File: config.mk
export PLATFORM = asap7
export DESIGN_NAME = sha1_round_ctrl_flat
export DESIGN_NICKNAME = d
export VERILOG_FILES = /design/src/rtl/sha1_round_ctrl_if.sv /design/src/rtl/sha1_round_ctrl.sv /design/src/flat_wrapper.sv
export SDC_FILE = /design/constraint.sdc
export NUM_CORES = 2
export LEC_CHECK = 0
export ABC_AREA = 0
export BUFFER_PORTS_ARGS = -buffer_cell BUFx4_ASAP7_75t_R
export CAP_MARGIN = 10
export CORE_AREA = 0.5 0.5 47.7 47.9
export CORNER = BC
export DETAILED_ROUTE_END_ITERATION = 8
export DIE_AREA = 0 0 48.2 48.4
export HOLD_SLACK_MARGIN = 10.0
export PLACE_DENSITY = 0.6
export SLEW_MARGIN = 0
export SYNTH_ARGS = -nofsm -noshare
export SYNTH_HDL_FRONTEND = slang
export SYNTH_SLANG_ARGS = --single-unit
File: constraint.sdc
# times in ps, capacitances in fF
create_clock -name wb_clk_i -period 740 [get_ports wb_clk_i]
set_input_delay 74 -clock wb_clk_i [delete_from_list [all_inputs] [get_ports wb_clk_i]]
set_output_delay 74 -clock wb_clk_i [all_outputs]
set_load 5 [all_outputs]
File: src/rtl/sha1_round_ctrl_if.sv
// Command/status bundle between the SHA-1 Wishbone register block and the round engine.
// The register block drives the master side; the round engine sits on the slave side.
interface sha1_round_ctrl_if;
  logic         start_i;
  logic         init_i;
  logic         soft_rst_i;
  logic [511:0] message_i;
  logic [159:0] digest_o;
  logic         busy_o;
  logic         done_o;
  logic         panic_o;
  logic [6:0]   loop_idx_o;

  modport master (
    output start_i, init_i, soft_rst_i, message_i,
    input  digest_o, busy_o, done_o, panic_o, loop_idx_o
  );

  modport slave (
    input  start_i, init_i, soft_rst_i, message_i,
    output digest_o, busy_o, done_o, panic_o, loop_idx_o
  );
endinterface

File: src/rtl/sha1_round_ctrl.sv
// SHA-1 compression sequencer: loads one 512-bit block, runs ROUNDS rounds one per
// cycle, then folds the working variables into the chaining digest.
module sha1_round_ctrl #(
  parameter int unsigned ROUNDS = 80
) (
  input  logic               wb_clk_i,
  input  logic               wb_rst_ni,
  sha1_round_ctrl_if.slave   bus
);

  typedef enum logic [2:0] {
    S_IDLE,
    S_LOAD,
    S_ROUND,
    S_FINAL,
    S_DONE
  } state_t;

  localparam logic [159:0] IV = {32'hC3D2E1F0, 32'h10325476, 32'h98BADCFE,
                                 32'hEFCDAB89, 32'h67452301};
  localparam logic [6:0]   LAST_T = 7'(ROUNDS - 1);

  state_t             state_q, state_d;
  logic [4:0][31:0]   h_q, h_d;
  logic [15:0][31:0]  w_q, w_d;
  logic [31:0]        a_q, b_q, c_q, d_q, e_q;
  logic [31:0]        a_d, b_d, c_d, d_d, e_d;
  logic [6:0]         t_q, t_d;
  logic               panic_q, panic_d;

  logic [31:0]        f, k, tmp, w_next;
  logic               busy;

  assign busy = (state_q == S_LOAD) || (state_q == S_ROUND) || (state_q == S_FINAL);

  // Round function and schedule; only consumed in S_ROUND.
  always_comb begin
    if (t_q < 7'd20) begin
      f = (b_q & c_q) | (~b_q & d_q);
      k = 32'h5A827999;
    end else if (t_q < 7'd40) begin
      f = b_q ^ c_q ^ d_q;
      k = 32'h6ED9EBA1;
    end else if (t_q < 7'd60) begin
      f = (b_q & c_q) | (b_q & d_q) | (c_q & d_q);
      k = 32'h8F1BBCDC;
    end else begin
      f = b_q ^ c_q ^ d_q;
      k = 32'hCA62C1D6;
    end
    tmp    = {a_q[26:0], a_q[31:27]} + f + e_q + k + w_q[0];
    w_next = w_q[13] ^ w_q[8] ^ w_q[2] ^ w_q[0];
  end

  always_comb begin
    state_d = state_q;
    h_d     = h_q;
    w_d     = w_q;
    a_d     = a_q;
    b_d     = b_q;
    c_d     = c_q;
    d_d     = d_q;
    e_d     = e_q;
    t_d     = t_q;
    panic_d = panic_q;

    if (bus.soft_rst_i) begin
      state_d = S_IDLE;
      h_d     = IV;
      t_d     = '0;
      panic_d = 1'b0;
    end else begin
      if (busy && bus.start_i) begin
        panic_d = 1'b1;
      end
      unique case (state_q)
        S_IDLE, S_DONE: begin
          if (bus.start_i) begin
            w_d     = bus.message_i;
            panic_d = 1'b0;
            state_d = S_LOAD;
            if (bus.init_i) begin
              h_d = IV;
            end
          end
        end
        S_LOAD: begin
          a_d     = h_q[0];
          b_d     = h_q[1];
          c_d     = h_q[2];
          d_d     = h_q[3];
          e_d     = h_q[4];
          t_d     = '0;
          state_d = S_ROUND;
        end
        S_ROUND: begin
          // W[0] always holds W[t]; the new tail word is W[t+16].
          w_d = {{w_next[30:0], w_next[31]}, w_q[15:1]};
          e_d = d_q;
          d_d = c_q;
          c_d = {b_q[1:0], b_q[31:2]};
          b_d = a_q;
          a_d = tmp;
          if (t_q == LAST_T) begin
            t_d     = '0;
            state_d = S_FINAL;
          end else begin
            t_d = t_q + 7'd1;
          end
        end
        S_FINAL: begin
          h_d[0]  = h_q[0] + a_q;
          h_d[1]  = h_q[1] + b_q;
          h_d[2]  = h_q[2] + c_q;
          h_d[3]  = h_q[3] + d_q;
          h_d[4]  = h_q[4] + e_q;
          state_d = S_DONE;
        end
        default: state_d = S_IDLE;
      endcase
    end
  end

  always_ff @(posedge wb_clk_i or negedge wb_rst_ni) begin
    if (!wb_rst_ni) begin
      state_q <= S_IDLE;
      h_q     <= IV;
      w_q     <= '0;
      a_q     <= '0;
      b_q     <= '0;
      c_q     <= '0;
      d_q     <= '0;
      e_q     <= '0;
      t_q     <= '0;
      panic_q <= 1'b0;
    end else begin
      state_q <= state_d;
      h_q     <= h_d;
      w_q     <= w_d;
      a_q     <= a_d;
      b_q     <= b_d;
      c_q     <= c_d;
      d_q     <= d_d;
      e_q     <= e_d;
      t_q     <= t_d;
      panic_q <= panic_d;
    end
  end

  assign bus.digest_o   = h_q;
  assign bus.busy_o     = busy;
  assign bus.done_o     = (state_q == S_DONE);
  assign bus.panic_o    = panic_q;
  assign bus.loop_idx_o = (state_q == S_ROUND) ? t_q : '0;

endmodule

File: src/flat_wrapper.sv
// flat-port wrapper written by rule: the top's interface ports become plain ports
module sha1_round_ctrl_flat 
#(
  parameter int unsigned ROUNDS = 80
)
  (wb_clk_i, wb_rst_ni, bus_start_i, bus_init_i, bus_soft_rst_i, bus_message_i, bus_digest_o, bus_busy_o, bus_done_o, bus_panic_o, bus_loop_idx_o);
  sha1_round_ctrl_if bus_i ();
  input  logic wb_clk_i;
  input  logic wb_rst_ni;
  input wire logic [$bits(bus_i.start_i)-1:0] bus_start_i;
  input wire logic [$bits(bus_i.init_i)-1:0] bus_init_i;
  input wire logic [$bits(bus_i.soft_rst_i)-1:0] bus_soft_rst_i;
  input wire logic [$bits(bus_i.message_i)-1:0] bus_message_i;
  output wire logic [$bits(bus_i.digest_o)-1:0] bus_digest_o;
  output wire logic [$bits(bus_i.busy_o)-1:0] bus_busy_o;
  output wire logic [$bits(bus_i.done_o)-1:0] bus_done_o;
  output wire logic [$bits(bus_i.panic_o)-1:0] bus_panic_o;
  output wire logic [$bits(bus_i.loop_idx_o)-1:0] bus_loop_idx_o;
  assign bus_i.start_i = bus_start_i;
  assign bus_i.init_i = bus_init_i;
  assign bus_i.soft_rst_i = bus_soft_rst_i;
  assign bus_i.message_i = bus_message_i;
  assign bus_digest_o = bus_i.digest_o;
  assign bus_busy_o = bus_i.busy_o;
  assign bus_done_o = bus_i.done_o;
  assign bus_panic_o = bus_i.panic_o;
  assign bus_loop_idx_o = bus_i.loop_idx_o;
  sha1_round_ctrl #(.ROUNDS(ROUNDS)) u_core (.wb_clk_i(wb_clk_i), .wb_rst_ni(wb_rst_ni), .bus(bus_i));
endmodule
==> results.py <==
metrics = {
    "worst_hold_path": {
        "worstHoldPathCells": 4,
        "min_path_type": "primary input to flip-flop",
    },
    "cells_and_area": {
        "num_antenna_cells": 0,
        "area_growth_pct": 14.70,
        "layout.nets": 7709,
        "drive_above_1_share_pct": 36.69,
        "final_cell_count_no_fill": 7559,
        "layout_common_cells": "DFFASRHQNx1 (843), TIEHIx1 (843), NAND2x1 (787), BUFx4 (685), OA211x2 (680)",
    },
    "floorplan": {
        "dieArea_sq_um": 2333,
        "die_width_um": 48.20,
        "dieHeight_um": 48.40,
        "io_pins": 687,
        "start_util_pct": 37.71,
        "num_rows": 175,
        "core-area_sq_um": 2227,
    },
    "clock_network": {
        "cts-root-buf": "BUFx16f",
        "numCtsBuffers": 49,
        "postCtsResizedCells": 0,
        "cts_sinks": 843,
        "clk_pin_slew_ps": 24,
        "clk_latency_ps": 80,
        "htreeDepth": 2,
        "cts_tree": "done",
        "clock_path_buffers": 3,
    },
    "sta": {
        "fmax_mhz": 1408,
        "rsz0062_at_grt": "false",
        "tightestPinTransition_ps": 409.4,
        "max-slew-margin-rel_pct": -27.93,
        "final.setup.tns_ps": 0,
        "skew_ps": 10.28,
        "period_share_pct": 95.99,
        "min_period_ps": 710.3,
        "setup_viol": 0,
        "finalMaxSlewViolations": 129,
        "hold_viol": 0,
    },
    "drt": {
        "finalWirelength_um": 26070,
        "drt_iter0_drc": 1958,
        "wire_per_inst_um": 3.449,
        "vias_per_cell": 8.472,
        "vias": 64040,
        "drc_errors": 0,
        "detail_route.first_pass.iterations": 7,
        "ant_nets": 0,
    },
    "worst_setup_path": {
        "cp_common_cell": "AO221x1",
        "crit_path_max_incr_delay_ps": 62,
        "r2r_cells": 26,
        "worst-setup-path-type": "flip-flop to flip-flop",
        "critPathLaunchType": "flip-flop",
        "crit_fanout": 13,
        "cp.required_ps": 799,
        "cp.arrival_ps": 769,
        "endpoint_kind": "flip-flop",
        "cpMaxStageDelayCell": "DFFASRHQNx1",
    },
    "outcome": {
        "outcome": "finished, violations left",
        "violations": "max-slew violations",
    },
    "yosys": {
        "synth_ff_type": "DFFASRHQNx1",
        "synth_cells": 5879,
        "synth_cell_type_count": 50,
        "yosysWarnings": 1,
        "ys_seq_area_share_pct": 38.04,
        "synth_area_leader_cell": "DFFASRHQNx1",
        "synthArstFlopShare_pct": 100.0,
        "ys_ff_latch": 843,
        "synth_top_area_share_pct": 38.04,
        "synthTopCellsByArea": "DFFASRHQNx1 (38%), OA211x2 (9.4%), NAND2x1 (8.2%)",
        "syn_area_sq_um": 840.1,
        "synth.avg_cell_area_sq_um": 0.1429,
    },
    "placement": {
        "gp_congestion": 0.6315,
        "dpl.hpwl_um": 20250,
        "dp_cells": 7458,
        "portBuffers": 686,
    },
    "power": {
        "power_uw": 16170,
        "p_per_area_nw_per_um2": 16780,
        "ir_drop_uv": 14080,
        "power_leakage_uw": 0.5775,
    },
    "job": {
        "maxCapViolations": 0,
    },
    "grt": {
        "grt.overflow.total": 0,
        "grt_max_degree": 135,
        "grt_pass1_vias": 54080,
        "grt_pass1_wl_um": 36320,
        "grt_usage_pct": 12.98,
    },
}
[report_power, final]
part	total, uW	leakage, uW	internal (uW)	switching, uW
Sequential	3560	0.101	2650	909
Combinational	10900	0.449	5620	5260
Clock	1730	0.0273	1040	684
Total	16200	0.577	9320	6850
[kinds of logic (layout without fill, tap and decap cells)]
family	Yosys count	count (layout)	share of synthesized area [%]
compound gates	1976	1976	26.82
xor+xnor	456	456	8.725
fa+ha+maj	294	294	5.538
buf+inv	978	1378	6.764
flops	843	843	38.04
other cells	1	843	0.005207
simple gates	1331	1331	14.10
[critical path, delay by kind of cell, from the launching register on]
| kind | cells | cell delay (ps) |
|---|---|---|
| and+or+nand+nor | 4 | 97 |
| xor gates and xnor gates | 2 | 48 |
| buffers and inverters | 3 | 40 |
| AOI/OAI and AO/OA | 13 | 326 |
| adders and majority gates | 4 | 111 |
| DFF | 1 | 62 |
[path summary, 6_finish.rpt]
check | startpoint | end | slack, ps
setup / recovery | u_core.t_q[2]$_DFFE_PN0P_ | u_core.a_q[31]$_DFFE_PN0P_ | 30
hold / removal | bus_message_i[142] | u_core.w_q[142]$_DFFE_PN0P_ | 25
setup reg to reg | u_core.t_q[2]$_DFFE_PN0P_ | u_core.a_q[31]$_DFFE_PN0P_ | 30
hold reg to reg | u_core.w_q[35]$_DFFE_PN0P_ | u_core.w_q[35]$_DFFE_PN0P_ | 38
max in group asynchronous | wb_rst_ni | u_core.w_q[131]$_DFFE_PN0P_ | 486
min in group asynchronous | wb_rst_ni | u_core.bus.digest_o[143]$_DFFE_PN1P_ | 32
[cells in the mapped netlist (2+ instances only)]
cell type and number:
AND2x2 122, AND3x1 85, AND4x1 15, AND5x1 5
AO211x2 7, AO21x1 365, AO21x2 6, AO221x1 23
AO22x1 8, AO31x2 5, AO32x1 51, AOI211x1 8
AOI21x1 541, AOI221x1 8, AOI22x1 28, BUFx2 452
BUFx3 10, BUFx4f 3, DFFASRHQNx1 843, FAx1 109
INVx1 510, MAJx2 185, NAND2x1 788, NAND3x1 10
NOR2x1 62, NOR3x1 6, OA211x2 680, OA21x2 112
OA222x2 6, OA22x2 48, OA31x2 8, OAI21x1 59
OAI22x1 10, OR2x2 109, OR3x1 99, OR4x1 25
OR5x1 2, XNOR2x1 11, XNOR2x2 282, XOR2x2 163
[cell type report]
| type | instances | area, sq um |
|---|---|---|
| fill | 11070 | 1264 |
| clock inverter | 16 | 2.187 |
| clock buffer | 73 | 25.53 |
| inverter | 511 | 22.39 |
| sequential | 843 | 319.6 |
| timing repair buffer | 778 | 80.22 |
| tie | 843 | 36.87 |
| multi-input combinational | 4057 | 464.0 |
| tap | 438 | 12.77 |
[timing repair]
action,4_1_cts,5_1_grt
setup buffers,0,1
endpoints found under the setup margin,0,3
hold buffers,9,0
hold endpoints to repair,26,0
[stage by stage]
step           setup slack [ps]  area [sq um]  utilization (%)  hold slack [ps]
6_report                  29.71         963.6            43.26            24.87
4_1_cts                   14.01         962.8            43.23            10.83
2_1_floorplan             76.28         876.9                -            37.17
3_3_place_gp              29.76         934.5            41.95            38.16
3_5_place_dp              20.44         934.5            41.95            38.53
5_1_grt                   10.53         963.6            43.26            18.36
[per-layer routing]
| layer | vias to the layer above | wire length (um) | GRT usage [%] |
|---|---|---|---|
| M1 | 21490 | - | - |
| M2 | 37010 | 9378 | 31.48 |
| M3 | 4972 | 12240 | 24.97 |
| M4 | 563 | 3531 | 4.706 |
| M5 | 8 | 906 | 2.725 |
| M6 | 2 | 16 | 0.06117 |
| M7 | - | 1 | 0 |
[sequential cells by signal, indices dropped and copies added (netlist names)]
name / flops
u_core.d_q: 32
u_core.bus.panic_o: 1
u_core.c_q: 32
u_core.state_q: 3
u_core.t_q: 7
u_core.e_q: 32
u_core.b_q: 32
u_core.bus.digest_o: 160
u_core.a_q: 32
u_core.w_q: 512
No activity file was read; power rests on OpenSTA's default activity.
